[config.mk]
export PLATFORM = asap7
export DESIGN_NAME = io_load_sequencer
export DESIGN_NICKNAME = d
export VERILOG_FILES = /design/src/rtl/io_seq_pkg.sv /design/src/rtl/io_seq_watchdog.sv /design/src/rtl/io_load_sequencer.sv
export SDC_FILE = /design/constraint.sdc
export NUM_CORES = 1
export LEC_CHECK = 0
export BUFFER_PORTS_ARGS = -buffer_cell BUFx2_ASAP7_75t_R
export CORE_MARGIN = 1
export CORE_UTILIZATION = 61
export CORNER = BC
export DETAILED_ROUTE_END_ITERATION = 8
export PLACE_DENSITY = 0.83
export SYNTH_ARGS = -nofsm -noshare
export SYNTH_HDL_FRONTEND = slang
export SYNTH_SLANG_ARGS = --single-unit
[constraint.sdc]
# times in ps, capacitances in fF
create_clock -name clk -period 470 [get_ports clk]
set_clock_uncertainty 20 [all_clocks]
set_input_delay 47 -clock clk [delete_from_list [all_inputs] [get_ports clk]]
set_output_delay 47 -clock clk [all_outputs]
set_load 1 [all_outputs]
[src/rtl/io_seq_pkg.sv]
// io_seq_pkg: shared state encoding and default sizes for the IO load sequencer.
package io_seq_pkg;
   localparam int ADDR_W_DEF  = 16;
   localparam int CNT_W_DEF   = 16;
   localparam int TIMEOUT_DEF = 1024;
   typedef enum logic [1:0] {IDLE, DECOMP, DMA, FINISH} state_t;
endpackage

[src/rtl/io_seq_watchdog.sv]
// io_seq_watchdog: counts waiting cycles and flags expiry on the LIMIT-th one.
module io_seq_watchdog #(
   parameter int LIMIT = 1024
) (
   input  logic clk,
   input  logic rst,
   input  logic clr,
   output logic expired
);
   localparam int W = $clog2(LIMIT + 1);
   logic [W-1:0] cnt;
   assign expired = ~clr & (cnt == W'(LIMIT - 1));
   always_ff @(posedge clk or posedge rst)
      if (rst) cnt <= '0;
      else     cnt <= clr ? '0 : cnt + 1'b1;
endmodule

[src/rtl/io_load_sequencer.sv]
// io_load_sequencer: single-clock FSM driving decompressor/DMA per word for IO loads.
// Define IO_SEQ_TIMEOUT_EN to abort stalled waits after TIMEOUT cycles.
module io_load_sequencer
   import io_seq_pkg::*;
#(
   parameter int ADDR_W  = ADDR_W_DEF,
   parameter int CNT_W   = CNT_W_DEF,
   parameter int TIMEOUT = TIMEOUT_DEF
) (
   input  logic              clk,
   input  logic              rst,
   input  logic              interrupt,
   input  logic              load,
   input  logic              cnn_img,
   input  logic [CNT_W-1:0]  len,
   input  logic [ADDR_W-1:0] base_addr,
   output logic              decomp_en,
   input  logic              decomp_done,
   output logic              dma_en,
   output logic [ADDR_W-1:0] dma_addr,
   input  logic              dma_done,
   output logic              io_if_en,
   output logic              busy,
   output logic              done,
   output logic              error
);
   state_t            state;
   logic              prev_int, img_q, expired;
   logic [CNT_W-1:0]  len_q, count, cnt_nx;
   logic [ADDR_W-1:0] base_q;
   wire int_edge = interrupt & ~prev_int;
   wire waiting  = (state == DECOMP) | (state == DMA);
   wire accepted = (state == DECOMP & decomp_done) | (state == DMA & dma_done);
   assign cnt_nx = count + 1'b1;
`ifdef IO_SEQ_TIMEOUT_EN
   io_seq_watchdog #(.LIMIT(TIMEOUT)) u_watchdog (
      .clk     (clk),
      .rst     (rst),
      .clr     (~waiting | accepted),
      .expired (expired)
   );
`else
   // Never true; keeps TIMEOUT referenced when the watchdog is absent.
   assign expired = TIMEOUT < 0;
`endif
   always_ff @(posedge clk or posedge rst)
      if (rst) begin
         state     <= IDLE;
         prev_int  <= 1'b0;
         img_q     <= 1'b0;
         len_q     <= '0;
         base_q    <= '0;
         count     <= '0;
         dma_addr  <= '0;
         decomp_en <= 1'b0;
         dma_en    <= 1'b0;
         io_if_en  <= 1'b0;
         busy      <= 1'b0;
         done      <= 1'b0;
         error     <= 1'b0;
      end else begin
         prev_int <= interrupt;
         io_if_en <= (state == IDLE) & interrupt & ~load;
         done     <= 1'b0;
         error    <= 1'b0;
         case (state)
            IDLE: begin
               busy <= 1'b0;
               if (int_edge & load) begin
                  img_q  <= cnn_img;
                  len_q  <= len;
                  base_q <= base_addr;
                  count  <= '0;
                  busy   <= 1'b1;
                  if (len == '0) state <= FINISH;
                  else if (cnn_img) begin
                     state     <= DECOMP;
                     decomp_en <= 1'b1;
                  end else begin
                     state    <= DMA;
                     dma_en   <= 1'b1;
                     dma_addr <= base_addr;
                  end
               end
            end
            DECOMP:
               if (decomp_done) begin
                  state     <= DMA;
                  decomp_en <= 1'b0;
                  dma_en    <= 1'b1;
                  dma_addr  <= base_q + ADDR_W'(count);
               end else if (expired) begin
                  state     <= IDLE;
                  decomp_en <= 1'b0;
                  error     <= 1'b1;
               end
            DMA:
               if (dma_done) begin
                  count <= cnt_nx;
                  if (cnt_nx == len_q) begin
                     state  <= FINISH;
                     dma_en <= 1'b0;
                  end else if (img_q) begin
                     state     <= DECOMP;
                     dma_en    <= 1'b0;
                     decomp_en <= 1'b1;
                  end else dma_addr <= base_q + ADDR_W'(cnt_nx);
               end else if (expired) begin
                  state  <= IDLE;
                  dma_en <= 1'b0;
                  error  <= 1'b1;
               end
            FINISH: begin
               done  <= 1'b1;
               state <= IDLE;
            end
            default: state <= IDLE;
         endcase
      end
endmodule

==> reports/qor.csv, run 1 <==
stage;metric;value;unit
placement;place_congestion;0.583;
power;peakVddDrop;0.00531;V
detailed_routing;via_count;6313;
floorplanning;die-area;189;um2
sta;rsz0062_at_grt;false;
worst_setup_path;critical-path-slowest-cell;DFFASRHQNx1;
clock_network;cts_tree;done;
flow_run;drv_cap;0;
sta;max_freq;2460;MHz
clock_network;clkSinkCount;73;
worst_setup_path;crit_path_cell_trace;OR5x1, BUFx3, XNOR2x2, XOR2x2, OR5x1, OR5x1, BUFx3, AND2x4, AND3x1, NAND3x1, AND4x2;
clock_network;clock_latency;48;ps
global_routing;globalRouteTotalUtil;0.113;
sta;fin_crit_sh;0.864;
detailed_routing;drcViolationCount;0;
worst_setup_path;cp.required;484;ps
clock_network;htreeDepth;3;
synth;syn_area;84.0;um2
global_routing;overflow;0;
placement;numPortBuffers;59;
clock_network;root_buffer;BUFx4;
hold_path;worstHoldPathType;in2reg;
floorplanning;initial_core_util;0.620;
layout;final_cell_area;95.7;um2
clock_network;cts_buffers;9;
detailed_routing;drtIter0Drc;161;
layout;layout_common_cells;97 x BUFx2, 73 x DFFASRHQNx1, 73 x TIEHIx1, 63 x AO21x1, 58 x NAND2x1;
power;p_leak;0.0535;uW
power;p_per_area;17500;mW/mm2
floorplanning;fp.dieH;13.7;um
worst_setup_path;critPathMostFrequentCell;OR5x1;
worst_setup_path;worstPathMaxFanout;12;
layout;diodes;0;
detailed_routing;drtPass1Iterations;4;
layout;syn_to_final_growth;13.8;%
placement;placed_cell_area;91.4;um2
synth;ys_top_cells_by_area;DFFASRHQNx1 33%, XNOR2x2 7.1%, OA21x2 6.9%;
worst_setup_path;cp-start-kind;flip-flop;
sta;drv_slew;0;
sta;relSlewSlack;0.227;
sta;tightest_slew;247;ps
synth;synth.ff_latch_count;73;
layout;layout_commonest_cell;BUFx2;
global_routing;grt_pass1_wl;2.79;mm
placement;place_hpwl;1.26;mm
sta;fin_tns_setup;0;ps
synth;syn_inst;629;
sta;setup_viol;0;
worst_setup_path;crit_type;reg2reg;
floorplanning;die_w;13.7;um
detailed_routing;vias_per_cell;7.27;
status;status;completed;
synth;synthFlopType;DFFASRHQNx1;
clock_network;ctsResizeCount;0;
sta;fin_crit;406;ps
layout;drive_above_1_share;0.396;
sta;hold_viol;0;
synth;synth_top_area_share;0.329;
global_routing;grt_max_degree;74;
synth;yosys.area.top_type;DFFASRHQNx1;
synth;yosysSeqAreaShare;0.329;
synth;synth_cell_types;46;
detailed_routing;ant_nets;0;
floorplanning;coreArea;135;um2
synth;synth_warnings;1;
synth;synth.avg_cell_area;0.134;um2
clock_network;clk_pin_slew;17;ps
layout;final_nets;820;
detailed_routing;avgRoutedWirePerCell;1.99;um
synth;async_flop_share;1.00;
detailed_routing;routed_wl;1.73;mm
worst_setup_path;cpPeakStageDelay;68;ps
worst_setup_path;cp-end-kind;flip-flop;
floorplanning;floorplan.rows;43;
layout;n_fill_cell;726;
global_routing;grt_pass1_vias;5811;
worst_setup_path;cp.arrival;420;ps
floorplanning;ioPinCount;61;
clock_network;clockBufferDepth;2;
-- cell usage after synthesis (2+ instances only) --
master,n
OA22x2,4
AND2x2,23
NOR3x1,4
OR5x1,12
OAI21x1,17
AO31x2,2
OA211x2,11
MAJx2,6
OR4x1,15
INVx1,56
DFFASRHQNx1,73
OA31x2,9
AO221x1,2
XOR2x2,16
OA21x2,57
BUFx2,31
AND3x1,30
XNOR2x1,3
OA33x2,2
NOR2x1,17
FAx1,2
AO21x1,63
XNOR2x2,37
AO32x1,3
OR2x2,15
BUFx6f,5
NAND3x1,3
OR3x1,26
AOI22x1,2
AND4x1,3
AOI21x1,8
NAND2x1,58
-- cell type report --
class	count	area, um2	area share
multi-input cells	459	50.3	0.526
repair buffers	106	7.87	0.0823
tie cells	74	3.24	0.0338
clock inverters	2	0.160	0.00168
clock buffers	12	1.40	0.0146
flip-flops and latches	73	27.7	0.289
well taps	86	2.51	0.0262
inverters	56	2.46	0.0258
-- critical path: cells and delay by family (launching register included) --
| family | cells | cell delay [ps] |
|---|---|---|
| flip-flops | 1 | 68 |
| XOR/XNOR | 2 | 45 |
| buffers and inverters | 2 | 50 |
| AND/OR/NAND/NOR | 7 | 202 |
-- worst paths after layout --
kind / from / end / slack (ps) / cells after the start
min in group asynchronous: rst / len_q[2]$_DFFE_PP0P_ / 29 / 2
max in group asynchronous: rst / dma_addr[15]$_DFFE_PP0P_ / 351 / 2
worst max-delay path: count[0]$_DFFE_PP0P_ / dma_addr[13]$_DFFE_PP0P_ / 64 / 11
worst max register to register: count[0]$_DFFE_PP0P_ / dma_addr[13]$_DFFE_PP0P_ / 64 / 11
worst min-delay path: base_addr[9] / base_q[9]$_DFFE_PP0P_ / 3 / 4
worst min register to register: busy$_DFFE_PP0P_ / busy$_DFFE_PP0P_ / 19 / 1
-- metrics by stage --
step	power [uW]	hold WS, ps	std cells	setup WS (ps)	utilization
floorplan	1400	17.0	701	39.7	-
global placement	1490	18.2	817	77.2	0.675
detailed placement	1510	18.7	817	70.6	0.675
CTS	1670	1.18	868	66.9	0.706
global route	1730	0.237	868	51.3	0.706
finish	1680	3.09	868	64.1	0.706
-- kinds of logic (layout without fill, tap and decap cells) --
| kind of cell | Yosys count | in the layout | share of synthesized area |
|---|---|---|---|
| fa+ha+maj | 8 | 8 | 0.0142 |
| xor+xnor | 56 | 56 | 0.107 |
| compound gates | 184 | 184 | 0.243 |
| flops | 73 | 73 | 0.329 |
| other cells | 2 | 74 | 0.00104 |
| buf+inv | 95 | 176 | 0.0704 |
| simple gates | 211 | 211 | 0.235 |
-- power breakdown --
part	internal, uW	switching (uW)
registers	366	108
clock network	74.5	82.3
logic	562	483
total	1000	673
-- layer usage --
metal	up-vias	GRT usage	wire, um
M1	2385	-	-
M5	0	0.0339	47
M6	0	0	0
M4	44	0.0223	165
M2	3476	0.261	638
M3	408	0.232	878
M7	-	0	0
-- sequential cells by signal (all words and copies together), names as in the netlist --
signal	count
base_q	16
busy	1
count	16
decomp_en	1
dma_addr	16
dma_en	1
done	1
img_q	1
io_if_en	1
len_q	16
prev_int	1
state	2
-- what timing repair did --
action                    4_1_cts  5_1_grt
setup buffers                   0        0
hold buffers                   37        0
hold endpoints to repair       36        0
(Power assumes the default switching activity.)
==> run 2: changes to the inputs <==
--- a/config.mk
+++ b/config.mk
@@ -7,8 +7,8 @@
 export LEC_CHECK = 0
-export BUFFER_PORTS_ARGS = -buffer_cell BUFx2_ASAP7_75t_R
-export CORE_MARGIN = 1
-export CORE_UTILIZATION = 61
+export CORE_MARGIN = 1.2
+export CORE_UTILIZATION = 64
 export CORNER = BC
 export DETAILED_ROUTE_END_ITERATION = 8
-export PLACE_DENSITY = 0.83
+export DONT_BUFFER_PORTS = 1
+export PLACE_DENSITY = 0.82
 export SYNTH_ARGS = -nofsm -noshare
--- a/constraint.sdc
+++ b/constraint.sdc
@@ -5,2 +5,2 @@
 set_output_delay 47 -clock clk [all_outputs]
-set_load 1 [all_outputs]
+set_load 5 [all_outputs]
==> run 2 against run 1 <==
Sequential power barely moved; cell count fell by 2.3%; total power rose by 3.0%; sequential cell count did not move; die area rose by 1.8%; register-to-register slack got worse by 7 ps; maximum frequency fell by 1.8%; non-clock buffer count fell by 17; worst hold slack got worse by 0.75 ps; setup slack got worse by 7.5 ps.
==> reports/qor.csv, run 2 (synthesized netlist as in run 1, its figures left out) <==
stage;metric;value;unit
hold_path;worstHoldPathType;in2reg;
sta;fin_tns_setup;0;ps
clock_network;cts_buffers;9;
layout;syn_to_final_growth;12.1;%
placement;place_congestion;0.571;
worst_setup_path;critical-path-slowest-cell;DFFASRHQNx1;
clock_network;htreeDepth;3;
power;p_leak;0.0527;uW
worst_setup_path;cpPeakStageDelay;68;ps
clock_network;postCtsSetupBuffers;0;
global_routing;use_m2;0.252;
floorplanning;die_w;13.9;um
sta;relSlewSlack;0.199;
layout;drive_above_1_share;0.385;
sta;drv_slew;0;
hold_path;hold_end;len_q[10]$_DFFE_PP0P_;
power;p_per_area;18300;mW/mm2
global_routing;grt_pass1_wl;2.81;mm
detailed_routing;drcViolationCount;0;
detailed_routing;via_count;6300;
layout;multi_input_area;50.4;um2
global_routing;grt_max_degree;74;
global_routing;grtUsagem3;0.233;
worst_setup_path;cp.required;484;ps
placement;place_hpwl;1.27;mm
worst_setup_path;r2r_end;dma_addr[13]$_DFFE_PP0P_;
worst_setup_path;rr_startpoint;count[0]$_DFFE_PP0P_;
sta;setup_ws;56.6;ps
clock_network;root_buffer;BUFx4;
power;peakVddDrop;0.00492;V
worst_setup_path;cp.arrival;427;ps
worst_setup_path;critPathMostFrequentCell;OR5x1;
layout;final_nets;803;
layout;layout_common_cells;81 x BUFx2, 73 x DFFASRHQNx1, 73 x TIEHIx1, 63 x AO21x1;
layout;final-seq-area;27.7;um2
detailed_routing;ant_nets;0;
floorplanning;fp.dieH;13.9;um
worst_setup_path;path_delay_family;simple AND/OR/NAND/NOR gates;
placement;numPortBuffers;0;
layout;layout_commonest_cell;BUFx2;
worst_setup_path;crit_type;reg2reg;
clock_network;cts_tree;done;
clock_network;clockBufferDepth;2;
global_routing;top_usage_layer;M2;
global_routing;globalRouteTotalUtil;0.112;
layout;diodes;0;
status;status;completed;
sta;max_freq;2420;MHz
floorplanning;floorplan.rows;41;
clock_network;clock_latency;49;ps
hold_path;worstHoldStart;len[10];
clock_network;clkSinkCount;73;
detailed_routing;drtIter0Drc;134;
layout;utilization;0.747;
clock_network;clk_pin_slew;19;ps
global_routing;overflow;0;
worst_setup_path;worstPathMaxFanout;12;
sta;setup_viol;0;
worst_setup_path;r2r_cells;11;
worst_setup_path;cp-start-kind;flip-flop;
sta;fin_crit;413;ps
worst_setup_path;rrSetupSlack;57;ps
detailed_routing;drtPass1Iterations;4;
floorplanning;ioPinCount;61;
worst_setup_path;crit_path_cell_trace;OR5x1, BUFx3, OR4x1, XNOR2x2, OR5x1, OR5x1, BUFx3, AND2x4, AND3x1, NAND3x1, AND4x2;
floorplanning;initial_core_util;0.666;
sta;tightest_slew;256;ps
flow_run;drv_cap;0;
placement;pre_cts_ws;66.4;ps
detailed_routing;vias_per_cell;7.43;
worst_setup_path;cp-end-kind;flip-flop;
hold_path;hold_depth;3;
sta;rsz0062_at_grt;false;
detailed_routing;avgRoutedWirePerCell;2.07;um
sta;holdWs;2.34;ps
global_routing;grt_pass1_vias;5783;
floorplanning;die-area;192;um2
detailed_routing;routed_wl;1.76;mm
worst_setup_path;crit_buf_inv;2;
sta;hold_viol;0;
worst_setup_path;timing.critical_path.from;count[0]$_DFFE_PP0P_;
global_routing;gr-usage-m4;0.0294;
layout;n_fill_cell;641;
sta;fin_crit_sh;0.880;
floorplanning;coreArea;126;um2
[run 2: repair_timing]
item | in CTS | in global routing
resized for setup | 0 | 0
hold buffers | 75 | 5
endpoints found under the hold margin | 46 | 5
[run 2: routing by layer]
metal	vias to the layer above	wire length (um)
M3	419	897
M5	0	39
M2	3488	626
M7	-	0
M6	0	0
M1	2353	-
M4	40	193
[run 2: where the power goes]
group	switching, uW	internal, uW
Sequential	107	366
Combinational	532	579
Clock	86.8	54.3
[run 2: worst max-delay path by stage]
stage | to | slack, ps | cells after the start
2_1_floorplan | dma_addr[13]$_DFFE_PP0P_ | 40 | 16
3_3_place_gp | dma_addr[13]$_DFFE_PP0P_ | 74 | 11
3_5_place_dp | dma_addr[13]$_DFFE_PP0P_ | 66 | 11
4_1_cts | dma_addr[13]$_DFFE_PP0P_ | 62 | 11
5_1_grt | dma_addr[13]$_DFFE_PP0P_ | 48 | 11
6_report | dma_addr[13]$_DFFE_PP0P_ | 57 | 11
[run 2: through the flow]
stage | instance area, um2 | total power, uW | instances
finish | 94.2 | 1730 | 848
global route | 94.2 | 1780 | 848
CTS | 93.8 | 1720 | 843
detailed placement | 87.0 | 1510 | 753
global placement | 87.0 | 1500 | 753
floorplan | 87.2 | 1450 | 701
[run 2: cell type report]
| type | instances | area share |
|---|---|---|
| inverters | 56 | 0.0262 |
| well taps | 82 | 0.0254 |
| multi-input cells | 459 | 0.535 |
| tie cells | 74 | 0.0344 |
| clock inverters | 5 | 0.00418 |
| flip-flops and latches | 73 | 0.294 |
| clock buffers | 10 | 0.0105 |
| repair buffers | 89 | 0.0703 |
[run 2: worst reg2reg max path, stage delays in order, from the launching register on]
cell and delay [ps]:
DFFASRHQNx1 68, OR5x1 50, BUFx3 28, OR4x1 38, XNOR2x2 22, OR5x1 31, OR5x1 34, BUFx3 23
AND2x4 27, AND3x1 19, NAND3x1 14, AND4x2 26
==> run 3: changes to the inputs <==
- CORE_UTILIZATION: 64 -> 58
- PLACE_DENSITY: 0.82 -> 0.79
- clock period: 470 -> 360 ps (I/O delays scaled with it)
==> run 3 against run 2 <==
The flow now finishes with violations (negative setup slack); maximum frequency grew 10%; design area increased by 8.2%; total power increased by 40%; critical path depth increased by 4; core utilization shrank 3.1 points; clock power up 66%; via count is 6.4% higher; critical endpoint unchanged; largest cell class unchanged; highest routed layer unchanged.
==> reports/qor.csv, run 3 (synthesized netlist as in run 1, its figures left out) <==
stage;metric;value;unit
clock_network;clock_latency;48;ps
placement;pre_cts_ws;-13.7;ps
clock_network;clk_pin_slew;18;ps
layout;diodes;0;
global_routing;grt_pass1_vias;6184;
layout;drive_above_1_share;0.449;
detailed_routing;drcViolationCount;0;
detailed_routing;ant_nets;0;
worst_setup_path;worstPathMaxFanout;4;
worst_setup_path;cpPeakStageDelay;59;ps
worst_setup_path;crit_type;reg2reg;
flow_run;drv_cap;0;
layout;multi_input_area;50.4;um2
sta;hold_viol;0;
worst_setup_path;cp.arrival;388;ps
sta;setup_ws;-14.2;ps
floorplanning;floorplan.rows;44;
layout;syn_to_final_growth;21.3;%
placement;place_congestion;0.562;
sta;relSlewSlack;0.177;
hold_path;hold_depth;4;
floorplanning;initial_core_util;0.590;
layout;final_nets;885;
worst_setup_path;crit_buf_inv;3;
status;status;finished, violations left;
layout;final-seq-area;27.7;um2
layout;fin_cells;937;
global_routing;grt_pass1_wl;2.97;mm
floorplanning;ioPinCount;61;
worst_setup_path;cp-end-kind;flip-flop;
floorplanning;die-area;208;um2
sta;drv_slew;0;
worst_setup_path;crit_path_cell_trace;BUFx3, AO21x1, AND3x1, FAx1, INVx1, FAx1, OR2x2, OA31x2, MAJx2, OA31x2, AO211x2, AO21x1, BUFx3, NAND3x1, AND4x2;
sta;setup_viol;4;
clock_network;cts_buffers;9;
detailed_routing;drtPass1Iterations;4;
detailed_routing;via_count;6704;
placement;place_hpwl;1.34;mm
placement;numPortBuffers;0;
placement;dp.cells;805;
clock_network;cts_tree;done;
status;violations;negative setup slack;
worst_setup_path;critical-path-slowest-cell;DFFASRHQNx1;
global_routing;globalRouteTotalUtil;0.109;
global_routing;overflow;0;
worst_setup_path;cp-start-kind;flip-flop;
layout;layout_commonest_cell;BUFx2;
power;peakVddDrop;0.00566;V
floorplanning;fp.dieH;14.4;um
detailed_routing;avgRoutedWirePerCell;1.98;um
clock_network;root_buffer;BUFx4;
clock_network;clkSinkCount;73;
layout;n_fill_cell;698;
clock_network;clockBufferDepth;2;
sta;fin_crit_sh;1.04;
detailed_routing;routed_wl;1.86;mm
floorplanning;die_w;14.4;um
sta;fin_crit;374;ps
layout;layout_common_cells;110 x BUFx2, 73 x DFFASRHQNx1, 73 x TIEHIx1, 63 x AO21x1, 58 x BUFx3;
global_routing;grt_max_degree;74;
layout;final_cell_area;102;um2
power;p_leak;0.0611;uW
detailed_routing;drtIter0Drc;167;
worst_setup_path;cp.required;374;ps
sta;tightest_slew;263;ps
clock_network;htreeDepth;3;
worst_setup_path;path_delay_family;compound AO/OA/AOI/OAI gates;
sta;max_freq;2670;MHz
sta;rsz0062_at_grt;true;
power;p_per_area;23800;mW/mm2
worst_setup_path;r2r_cells;15;
hold_path;worstHoldPathType;in2reg;
placement;placed_cell_area;91.4;um2
floorplanning;coreArea;142;um2
detailed_routing;vias_per_cell;7.15;
worst_setup_path;cp_num_cells;15;
run 3: cell types whose count changed in the layout (fill, tap and decap cells not counted), sizes merged:
cell | before | now
BUF | 99 | 184
INV | 61 | 59
run 3: metal layers:
| layer | wire length [um] | track usage | vias up |
|---|---|---|---|
| M3 | 964 | 0.233 | 464 |
| M6 | 0 | 0 | 0 |
| M5 | 56 | 0.0330 | 0 |
| M7 | 0 | 0 | - |
| M1 | - | - | 2518 |
| M4 | 195 | 0.0229 | 50 |
| M2 | 643 | 0.241 | 3672 |
run 3: final timing paths:
path	from	endpoint	slack [ps]
min in group asynchronous	rst	dma_addr[1]$_DFFE_PP0P_	3
min reg2reg	busy$_DFFE_PP0P_	busy$_DFFE_PP0P_	19
max reg2reg	state[0]$_DFFE_PP0P_	dma_addr[13]$_DFFE_PP0P_	-14
max	state[0]$_DFFE_PP0P_	dma_addr[13]$_DFFE_PP0P_	-14
max in group asynchronous	rst	base_q[11]$_DFFE_PP0P_	254
min	cnn_img	dma_en$_DFFE_PP0P_	3
run 3: timing repair:
action,in CTS,in global routing
hold buffers,110,0
hold endpoints to repair,51,0
setup buffers,3,3
gates resized for setup,1,1
endpoints found under the setup margin,5,7
pin swaps,13,10
run 3: through the flow:
| step | TNS, ps | power (uW) | utilization | hold slack [ps] |
|---|---|---|---|---|
| 4_1_cts | -20.2 | 2400 | 0.714 | 0.416 |
| 5_1_grt | -62.7 | 2490 | 0.716 | 0.407 |
| 2_1_floorplan | -121 | 1920 | - | 6.03 |
| 6_report | -28.0 | 2420 | 0.716 | 2.87 |
| 3_3_place_gp | -20.4 | 2040 | 0.642 | 6.17 |
| 3_5_place_dp | -36.4 | 2060 | 0.642 | 6.15 |
run 3: worst register-to-register path: stages (launching register included):
cell	delay, ps
DFFASRHQNx1	59
BUFx3	20
AO21x1	13
AND3x1	21
FAx1	17
INVx1	15
FAx1	20
OR2x2	22
OA31x2	19
MAJx2	24
OA31x2	20
AO211x2	22
AO21x1	20
BUFx3	15
NAND3x1	8
AND4x2	25
run 3: area by class of cell:
type                    count  share of cell area
clock inverters             3             0.00243
clock buffers              13              0.0165
well taps                  88              0.0252
inverters                  56              0.0249
flip-flops and latches     73               0.272
multi-input cells         459               0.495
tie cells                  74              0.0318
repair buffers            171               0.133
run 3: report_power, final:
part	internal (uW)	leakage (uW)	switching (uW)	total, uW
Clock	120	0.00155	113	234
Combinational	847	0.0510	738	1580
Sequential	478	0.00856	125	602
